File: src/rtl/cache_pkg.sv
// Shared geometry, FSM state type and helpers for the instruction and data caches.
// A 10-bit byte address splits into tag[9:7], index[6:4], word[3:2] and byte[1:0].
package cache_pkg;

    localparam int TAG_W     = 3;
    localparam int IDX_W     = 3;
    localparam int OFF_W     = 2;
    localparam int BLOCK_W   = 128;
    localparam int NUM_LINES = 8;
    localparam int WORD_W    = 32;
    localparam int ADDR_W    = TAG_W + IDX_W + OFF_W + 2;
    localparam int BADDR_W   = TAG_W + IDX_W;

    typedef enum logic [1:0] {
        IDLE     = 2'd0,
        MEM_READ = 2'd1,
        UPDATE   = 2'd2
    } state_t;

    // Word n of a block sits at bits [32n+31:32n].
    function automatic logic [WORD_W-1:0] select_word(
        input logic [BLOCK_W-1:0] block,
        input logic [OFF_W-1:0]   offset
    );
        logic [6:0] base;
        base = {offset, 5'b00000};
        return block[base +: WORD_W];
    endfunction

    function automatic logic [TAG_W-1:0] addr_tag(input logic [ADDR_W-1:0] addr);
        return addr[ADDR_W-1 -: TAG_W];
    endfunction

    function automatic logic [IDX_W-1:0] addr_index(input logic [ADDR_W-1:0] addr);
        return addr[ADDR_W-TAG_W-1 -: IDX_W];
    endfunction

    function automatic logic [OFF_W-1:0] addr_offset(input logic [ADDR_W-1:0] addr);
        return addr[3:2];
    endfunction

endpackage

File: src/rtl/cache_line_store.sv
// Valid/tag/data storage for a direct-mapped cache: one write port used to
// install a fetched block, one combinational read port used by the hit check.
// Only the valid bits are reset; tag and data contents are meaningless while
// their valid bit is clear.
module cache_line_store
    import cache_pkg::*;
(
    input  logic               clk,
    input  logic               rst,
    input  logic               wr_en,
    input  logic [IDX_W-1:0]   wr_index,
    input  logic [TAG_W-1:0]   wr_tag,
    input  logic [BLOCK_W-1:0] wr_data,
    input  logic [IDX_W-1:0]   rd_index,
    output logic               rd_valid,
    output logic [TAG_W-1:0]   rd_tag,
    output logic [BLOCK_W-1:0] rd_data
);

    logic [NUM_LINES-1:0] valid;
    logic [TAG_W-1:0]     tag_array  [NUM_LINES];
    logic [BLOCK_W-1:0]   data_array [NUM_LINES];

    // Valid bits: cleared by reset (which wins over a fill in the same edge), set when a line is installed.
    always_ff @(posedge clk) begin
        if (rst) begin
            valid <= '0;
        end else if (wr_en) begin
            valid[wr_index] <= 1'b1;
        end
    end

    // Tag and data arrays: written on install only, never reset.
    always_ff @(posedge clk) begin
        if (wr_en) begin
            tag_array[wr_index]  <= wr_tag;
            data_array[wr_index] <= wr_data;
        end
    end

    // Combinational read port for the lookup.
    always_comb begin
        rd_valid = valid[rd_index];
        rd_tag   = tag_array[rd_index];
        rd_data  = data_array[rd_index];
    end

endmodule

File: src/rtl/cache_instruction.sv
// Direct-mapped, read-only instruction cache: 8 lines of 16 bytes in front of
// a 1 KB instruction memory with a 128-bit block interface. Hits return the
// instruction combinationally; a miss stalls the CPU, fetches the block,
// installs it and then serves the hit from the refilled line.
module cache_instruction
    import cache_pkg::*;
(
    input  logic                CLK,
    input  logic                RESET,
    input  logic [ADDR_W-1:0]   address,
    input  logic                mem_busywait,
    input  logic [BLOCK_W-1:0]  mem_readdata,
    output logic [BADDR_W-1:0]  mem_address,
    output logic [WORD_W-1:0]   readdata,
    output logic                busywait,
    output logic                mem_read
);

    state_t              state;

    logic [TAG_W-1:0]    tag;
    logic [IDX_W-1:0]    index;
    logic [OFF_W-1:0]    offset;

    logic                line_valid;
    logic [TAG_W-1:0]    line_tag;
    logic [BLOCK_W-1:0]  line_data;
    logic                hit;
    logic                fill_en;

    // Byte offset bits carry no information for word-aligned fetches.
    logic                byte_offset_unused;

    // Address field split; the CPU holds the address stable during a stall,
    // so the fill uses these fields directly without latching them.
    always_comb begin
        tag                = addr_tag(address);
        index              = addr_index(address);
        offset             = addr_offset(address);
        byte_offset_unused = ^address[1:0];
    end

    cache_line_store u_line_store (
        .clk      (CLK),
        .rst      (RESET),
        .wr_en    (fill_en),
        .wr_index (index),
        .wr_tag   (tag),
        .wr_data  (mem_readdata),
        .rd_index (index),
        .rd_valid (line_valid),
        .rd_tag   (line_tag),
        .rd_data  (line_data)
    );

    // Hit detection, word select and stall request. In IDLE the stall follows
    // the hit check in the same cycle the address changes; any fill state stalls.
    always_comb begin
        hit         = line_valid && (line_tag == tag);
        readdata    = select_word(line_data, offset);
        busywait    = (state != IDLE) || !hit;
        mem_address = {tag, index};
        fill_en     = (state == UPDATE);
    end

    // Miss-handling FSM with a registered memory read request; reset has
    // priority and abandons any fill in progress.
    always_ff @(posedge CLK) begin
        if (RESET) begin
            state    <= IDLE;
            mem_read <= 1'b0;
        end else begin
            case (state)
                IDLE: begin
                    if (!hit) begin
                        state    <= MEM_READ;
                        mem_read <= 1'b1;
                    end
                end
                MEM_READ: begin
                    // Memory drops its busy flag once the block is valid.
                    if (!mem_busywait) begin
                        state    <= UPDATE;
                        mem_read <= 1'b0;
                    end
                end
                UPDATE: begin
                    // The line store captures mem_readdata at this edge.
                    state    <= IDLE;
                    mem_read <= 1'b0;
                end
                default: begin
                    state    <= IDLE;
                    mem_read <= 1'b0;
                end
            endcase
        end
    end

endmodule

File: config.mk
export PLATFORM = asap7
export DESIGN_NAME = cache_instruction
export DESIGN_NICKNAME = d
export VERILOG_FILES = /design/src/rtl/cache_pkg.sv /design/src/rtl/cache_line_store.sv /design/src/rtl/cache_instruction.sv
export SDC_FILE = /design/constraint.sdc
export NUM_CORES = 1
export LEC_CHECK = 0
export ABC_AREA = 1
export BUFFER_PORTS_ARGS = -buffer_cell BUFx4_ASAP7_75t_R
export CORE_MARGIN = 1
export CORE_UTILIZATION = 39
export CORNER = TC
export CTS_BUF_LIST = BUFx4_ASAP7_75t_R
export DETAILED_ROUTE_END_ITERATION = 7
export PLACE_DENSITY = 0.68
export SYNTH_ARGS = -nofsm -noshare
export SYNTH_HDL_FRONTEND = slang
export SYNTH_SLANG_ARGS = --single-unit
File: constraint.sdc
# times in ps, capacitances in fF
create_clock -name CLK -period 299 [get_ports CLK]
set_clock_uncertainty 10 [all_clocks]
set_input_delay 29.9 -clock CLK [delete_from_list [all_inputs] [get_ports CLK]]
set_output_delay 29.9 -clock CLK [all_outputs]
set_load 10 [all_outputs]
==> key figures, run 1 <==
Run status
  • Status: finished, violations left
  • Violated checks: setup timing

Synthesis
  • Yosys warns: 1
  • Mapped cell area: 716 um2
  • Post-Syn Nets: 5854
  • Synth async-reset ratio: 0
  • Avg Inst Size Synth: 0.125 um2
  • Yosys reg bits: 1058
  • Cells after synthesis: 5713
  • Synth unique cells: 34
  • Sequential share of the synthesized area: 0.431
  • Top_reg_cell synth: DFFHQNx1

Route
  • Detailed Routing Iterations Pass 1: 5
  • Vias per inst: 7.63
  • DR WL/cell: 2.82 um
  • Final WL: 21900 um
  • Starting DRC count in detailed routing: 1160
  • Post-DRT Antenna Nets: 0
  • Number of remaining DRC errors: 0
  • Via count: 59100

Timing
  • Final worst slack: -115 ps
  • Slew Viols, Final: 0
  • Rel. slew slack: 0.440
  • Final Hold Fails: 0
  • Fmax: 2410 MHz
  • RSZ-0062 raised after global routing: true
  • Tcrit/Tclk final: 1.39
  • Hold WS: 17.1 ps
  • # setup viols final: 766
  • Final min period: 414 ps
  • Worst Tran Pin Value: 179 ps

Floorplanning
  • Die area: 2010 um2
  • Num ports: 181
  • Core ar.: 1830 um2
  • Die Wd: 44.9 um
  • Starting density of the core: 0.392
  • Row Count: 158
  • Die Y: 44.9 um

Clocking
  • CTS tree: done
  • Htree depth: 4
  • Num CTS Buffers: 180
  • Root buf cell: BUFx4
  • Clock Latency Late Sink: 134 ps
  • Clock transition at path regs: 19 ps
  • Maximum clock insertion buffer count: 3
  • CTS Sinks: 1058

Global routing
  • GRT Util Overall: 0.117
  • Global-route wire length before repair: 29500 um
  • Pin count of the biggest net entering global routing: 51
  • Gr ovfl total: 0
  • Number of global-route vias before repair: 50700

Final layout
  • Area grow syn2layout: 29.2%
  • Final net count: 7387
  • Utilization after layout: 0.507
  • ANT cells: 0
  • Share of layout cells above drive strength 1: 0.366
  • Fillers: 8542

Hold path
  • Hold Path Class: primary input to flop

Setup path
  • Data arrival, critical path: 374 ps
  • Required time worst endpoint: 259 ps
  • Critical Path Sink Type: output pin
  • Critical Path Source Type: flop
  • Maximum fanout along the worst path: 2
  • Kind of critical path: flop to output pin

Power and ir drop
  • Reg power frac: 0.490
  • Power share of the clock group: 0.187
  • P_int: 11.5 mW
  • Logic pwr share: 0.322
  • Switching Fraction: 0.295
  • Peak supply drop: 6.90 mV
  • Leak: 897 nW
  • Pwr/cell area: 17700 nW/um2
  • Net switching power: 4.83 mW

Flow run
  • Max-cap viol count: 0

Placement
  • Hpwl dp: 13200 um
  • Final GP Congestion: 0.591
  • Count of input and output buffers: 178
-- registers in the layout, indices dropped and copies added (netlist names) --
name / cells
state: 2
u_line_store.data_array: 1024
u_line_store.tag_array: 24
u_line_store.valid: 8
-- critical path, cell delays in order, from the launching register on --
cell      delay [ps]
DFFHQNx1          65
NOR2x1            18
OA21x2            26
OAI21x1           12
AND3x1            28
NOR2x1            27
OAI21x1           22
NAND2x2           12
BUFx6f            23
-- cells by family (layout without fill, tap and decap cells) --
family / Yosys count / in the layout / share of synthesized area
and+or+nand+nor: 2118 / 2118 / 0.262
AOI/OAI and AO/OA: 1765 / 1765 / 0.237
DFF: 1058 / 1058 / 0.431
buffers and inverters: 771 / 2406 / 0.0699
xor gates and xnor gates: 1 / 1 / 0.000224
-- per-stage QoR --
step	std cells	setup slack (ps)	setup TNS (ps)	cell area [um2]	total power, mW
final	7744	-115	-11734	925	16.4
after global routing	7744	-139	-16350	925	16.8
after CTS	7543	-130	-3831	872	15.9
after detailed placement	6239	-80.6	-33588	763	12.3
after global placement	6239	-80.2	-33493	763	12.3
after floorplan	5713	-2.94	-6.04	718	11.7
-- metal layers --
layer | GRT usage | up-vias | wire length [um]
M1 | - | 22000 | -
M2 | 0.280 | 32100 | 7730
M3 | 0.234 | 4475 | 10500
M4 | 0.0365 | 444 | 3180
M5 | 0.0202 | 10 | 439
M6 | 0 | 0 | 31
M7 | 0 | - | 0
-- final cells by class --
cell class / count / area, um2 / share of cell area
clock buffer: 250 / 25.5 / 0.0276
clock inverter: 34 / 2.29 / 0.00247
inverter: 303 / 13.9 / 0.0151
multi-input combinational: 3884 / 372 / 0.402
sequential: 1058 / 309 / 0.333
tap: 396 / 11.5 / 0.0125
timing repair buffer: 1819 / 192 / 0.207
-- layout by cell type (no fill, tap or decap), types with 4 or more instances in the layout --
| cell | n |
|---|---|
| AND3x1 | 269 |
| NAND3x1 | 11 |
| OAI21x1 | 191 |
| AOI21x1 | 74 |
| AND4x1 | 53 |
| NAND2x2 | 31 |
| OA21x2 | 324 |
| INVx2 | 28 |
| AO32x1 | 61 |
| NOR2x1 | 1233 |
| BUFx10 | 13 |
| INVx4 | 7 |
| BUFx2 | 821 |
| BUFx12f | 137 |
| BUFx4 | 402 |
| INVx1 | 289 |
| AO21x1 | 1091 |
| NOR2x2 | 185 |
| INVx3 | 6 |
| BUFx3 | 442 |
| OR3x1 | 195 |
| AOI22x1 | 15 |
| BUFx6f | 207 |
| NAND2x1 | 108 |
| AND3x4 | 13 |
| AND2x2 | 9 |
| DFFHQNx1 | 1058 |
| BUFx24 | 4 |
| BUFx4f | 31 |
| BUFx16f | 11 |
-- power groups by stage --
stage / registers, mW / logic (mW) / clock network [mW]
finish: 8.02 / 5.27 / 3.07
global route: 8.10 / 5.48 / 3.21
CTS: 7.94 / 4.94 / 3.05
detailed placement: 8.15 / 4.15 / 0
global placement: 8.15 / 4.12 / 0
floorplan: 8.06 / 3.62 / 0
-- synthesized netlist by cell type, types with 2 or more instances --
library cell     n  area, um2
BUFx6f          11       1.60
BUFx2          362       26.4
OAI22x1          2      0.292
NAND2x1        136       11.9
NOR2x2           4      0.583
AOI211x1         3      0.525
INVx3            2      0.146
AO32x1          61       7.12
BUFx3           80       7.00
AO21x1        1091       95.4
OR4x1            2      0.204
AOI22x1         15       2.19
OAI21x1        191       22.3
NOR2x1        1414        124
AND4x1          53       5.41
AND3x1         284       24.8
NAND2x2          3      0.437
NOR3x1           3      0.481
AOI21x1         74       8.63
AND2x2          11      0.962
INVx1          296       12.9
BUFx5            6      0.700
BUFx4f           4      0.467
NAND3x1         11       1.76
BUFx4            5      0.510
OA21x2         324       33.1
INVx2            5      0.292
OR3x1          195       17.1
AO22x1           3      0.394
DFFHQNx1      1058        309
-- repair_timing --
| action | 4_1_cts | 5_1_grt |
|---|---|---|
| gates cloned | 0 | 94 |
| pin swaps | 127 | 99 |
| resized for setup | 105 | 557 |
| setup endpoints to repair | 127 | 575 |
| endpoints found under the hold margin | 1058 | 78 |
| setup buffers | 226 | 81 |
| hold buffers | 794 | 27 |
-- final timing paths --
| kind | from | slack (ps) | cells after the start | end |
|---|---|---|---|---|
| hold reg to reg | u_line_store.valid[7]$_SDFFE_PP0P_ | 44 | 1 | u_line_store.valid[7]$_SDFFE_PP0P_ |
| setup / recovery | u_line_store.data_array[3][127]$_DFFE_PP_ | -115 | 8 | readdata[31] |
| hold / removal | mem_readdata[44] | 17 | 7 | u_line_store.data_array[2][44]$_DFFE_PP_ |
| setup reg to reg | state[0]$_SDFFE_PP0P_ | -29 | 11 | u_line_store.data_array[1][43]$_DFFE_PP_ |
(Power assumes the default switching activity.)
==> run 2: changes to the inputs <==
Settings changed: ABC_AREA 1 to unset.
==> run 2 against run 1 <==
Core utilization is 2.9 points lower. Clock-buffer cell count is 17 higher. The flow still finishes with violations (setup timing). Routed wire length is 11% lower. Clock power is 2% higher. Power is 22% lower. Flip-flop and latch count stayed put. Final area is 14% lower. Fmax is 9.2% lower. First-iteration DRC count is 7.0% higher.
==> key figures, run 2 <==
Run status
  • Status: finished, violations left
  • Violated checks: setup timing

Synthesis
  • Synth top area share: 0.474 (+0.0428)
  • XOR/XNOR share of the synthesized area: 0.000492 (+0.000268)
  • Avg Inst Size Synth: 0.138 um2 (+10%)
  • Post-synthesis compound-gate area fraction: 0.284 (+0.0462)
  • Synth async-reset ratio: 0 (unchanged)
  • Synth unique cells: 43 (+26%)
  • Yosys warns: 1 (unchanged)
  • Yosys top cell by area: DFFHQNx1
  • Top_reg_cell synth: DFFHQNx1
  • Mapped cell area: 652 um2 (-9.0%)
  • Adder-cell share of the synthesized area: 0 (unchanged)
  • Leading cell types by count after synthesis: AO21x1 (1142), DFFHQNx1 (1058), NOR2x1 (1043)
  • Post-Syn Nets: 4850 (-17%)
  • Sequential share of the synthesized area: 0.474 (+0.0428)
  • Synth top area cells: DFFHQNx1 (47%), AO21x1 (15%), NOR2x1 (14%), BUFx2 (3.8%), OA22x2 (3.5%)
  • Yosys reg bits: 1058 (unchanged)
  • Simple logic cell fraction of the synthesized area: 0.190 (-0.0720)
  • Cells after synthesis: 4709 (-18%)
  • Largest family of logic cells by synthesized area: compound AO/OA/AOI/OAI gates
  • Most common cell in the netlist: AO21x1

Clocking
  • Htree depth: 4 (unchanged)
  • Clock transition at path regs: 18 ps (about the same)
  • CTS Sinks: 1058 (unchanged)
  • Root buf cell: BUFx4
  • Num CTS Buffers: 183 (+1.7%)
  • Clock Latency Late Sink: 130 ps (-4 ps)
  • CTS tree: done
  • Maximum clock insertion buffer count: 3 (unchanged)

Hold path
  • Min-delay src: mem_readdata[50]
  • Hold Path Class: primary input to flop
  • Hold Path Depth: 7 (unchanged)
  • WHS Endpoint: u_line_store.data_array[5][50]$_DFFE_PP_

Route
  • Via count: 50900 (-14%)
  • DR WL/cell: 3.04 um (+7.7%)
  • Number of remaining DRC errors: 0 (unchanged)
  • Final WL: 19500 um (-11%)
  • Starting DRC count in detailed routing: 1241 (+7.0%)
  • Post-DRT Antenna Nets: 0 (unchanged)
  • Vias per inst: 7.94 (+4.1%)
  • Detailed Routing Iterations Pass 1: 5 (unchanged)

Global routing
  • GRT Util Overall: 0.124 (+0.00692)
  • Gr ovfl total: 0 (unchanged)
  • Global-route wire length before repair: 28000 um (-5.1%)
  • Number of global-route vias before repair: 44600 (-12%)
  • Pin count of the biggest net entering global routing: 65 (+27%)

Final layout
  • Area grow syn2layout: 22.1%
  • Non-Filler Instances: 6408 (-17%)
  • Most flop-heavy register: u_line_store.data_array
  • ANT cells: 0 (unchanged)
  • Final net count: 6062 (-18%)
  • Top Registers: u_line_store.data_array x1024, u_line_store.tag_array x24, u_line_store.valid x8
  • Final instance area: 796 um2 (-14%)
  • Fillers: 8101 (-5.2%)
  • Most frequent cells in the layout: AO21x1 (1135), DFFHQNx1 (1058), NOR2x1 (1042)
  • Share of layout cells above drive strength 1: 0.390 (+0.0245)
  • Most common cell after layout, fill and taps aside: AO21x1
  • Utilization after layout: 0.478 (-0.0286)
  • Max reg flops: 1024 (unchanged)

Setup path
  • Required time worst endpoint: 259 ps (about the same)
  • Critical R2R Launch: state[0]$_SDFFE_PP0P_
  • Data arrival, critical path: 416 ps (+42 ps)
  • Critical Path Sink Type: output pin
  • Maximum fanout along the worst path: 2 (unchanged)
  • Reg2Reg Capture Point: u_line_store.data_array[1][11]$_DFFE_PP_
  • Critical Path Source Type: flop
  • R2r worst-path depth: 7 (-4)
  • Kind of critical path: flop to output pin
  • Worst setup startpoint: u_line_store.data_array[3][116]$_DFFE_PP_
  • R2R setup slack: -5 ps (+24 ps)

Power and ir drop
  • Net switching power: 3.43 mW (-29%)
  • Overall power: 12.7 mW (-22%)
  • Logic pwr share: 0.236 (-0.086)
  • Leak: 716 nW (-20%)
  • Reg power frac: 0.517 (+0.027)
  • Switching Fraction: 0.270 (-0.0249)
  • Power share of the clock group: 0.247 (+0.060)
  • Pwr/cell area: 16000 nW/um2 (-9.7%)
  • Peak supply drop: 4.24 mV (-39%)
  • P_int: 9.27 mW (-20%)

Flow run
  • Max-cap viol count: 0 (unchanged)

Timing
  • Hold WS: 14.6 ps (-2.55 ps)
  • Final Hold Fails: 0 (unchanged)
  • Slew Viols, Final: 0 (unchanged)
  • Final worst slack: -157 ps (-42.1 ps)
  • Worst Tran Pin Value: 90.5 ps (-88.6 ps)
  • RSZ-0062 raised after global routing: true
  • Rel. slew slack: 0.717 (+0.277)
  • # setup viols final: 53 (-93%)
  • Final min period: 456 ps (+42.1 ps)
  • Tcrit/Tclk final: 1.53 (+0.141)
  • Fmax: 2190 MHz (-9.2%)
  • Setup TNS: -4047 ps (+7686 ps)

Placement
  • Count of input and output buffers: 178 (unchanged)
  • Final GP Congestion: 0.592 (+0.19%)
  • Hpwl dp: 13500 um (+2.5%)
  • Inst Count DP: 5367 (-14%)
  • Post-Place Cell Area: 708 um2 (-7.1%)
  • Place WS: -111 ps (-30.7 ps)

Floorplanning
  • Starting density of the core: 0.391 (-0.000685)
  • Row Count: 151 (-4.4%)
  • Die Wd: 42.9 um (-4.4%)
  • Core ar.: 1660 um2 (-8.9%)
  • Die Y: 42.9 um (-4.4%)
  • Num ports: 181 (unchanged)
  • Die area: 1840 um2 (-8.7%)
==> run 2: cell types whose count changed after synthesis, moves of 97 or more <==
cell,previous run,this run
OA22x2,0,155
OA21x2,324,61
OA211x2,0,151
OR3x1,195,66
OAI21x1,191,34
AND2x2,11,108
AND3x1,284,42
NOR2x1,1414,1043
INVx1,296,79
==> run 2: cells by family (layout without fill, tap and decap cells) <==
logic type	Yosys count	count (layout)
buf+inv	483	1804
compound gates	1767	1767
flops	1058	1058
xor+xnor	2	2
simple gates	1399	1399
==> run 2: metal layers <==
metal	part of all wire	routed length, um	global-route usage
M2	0.37	7200	0.297
M5	0.024	468	0.0227
M3	0.47	9160	0.245
M6	0.000051	1	0
M7	0	0	0
M4	0.14	2660	0.0398
==> run 2: power by group through the flow <==
| stage | clock, mW | sequential, mW | combinational, mW |
|---|---|---|---|
| floorplan | 0 | 6.62 | 2.22 |
| global placement | 0 | 6.70 | 2.69 |
| detailed placement | 0 | 6.70 | 2.71 |
| CTS | 3.13 | 6.56 | 2.95 |
| global route | 3.29 | 6.61 | 3.11 |
| finish | 3.14 | 6.57 | 2.99 |
==> run 2: how the worst max path moves through the flow <==
stage	to	slack [ps]	cells after the start
CTS	readdata[20]	-164	7
finish	readdata[20]	-157	7
global placement	readdata[18]	-110	10
detailed placement	readdata[3]	-111	10
global route	readdata[20]	-173	7
floorplan	readdata[8]	-13	8
==> run 2: repair_timing <==
item	CTS	global route
hold buffers	690	15
setup endpoints to repair	287	111
setup buffers	26	16
pin swaps	67	29
hold endpoints to repair	1058	50
resized for setup	81	19
==> run 2: cell type report <==
class	instances	area [um2]	area share
multi-input combinational	3168	310	0.390
sequential	1058	309	0.388
timing repair buffer	1429	133	0.168
clock buffer	267	27.3	0.0342
tap	378	11.0	0.0139
inverter	81	3.69	0.00464
clock inverter	27	1.79	0.00225
==> run 2: worst max-delay path: stages (launching register included) <==
cell and delay (ps):
DFFHQNx1 59, NAND2x1 10, OA211x2 35, OA21x2 24
OR4x1 47, OA211x2 53, AO31x2 28, BUFx6f 23
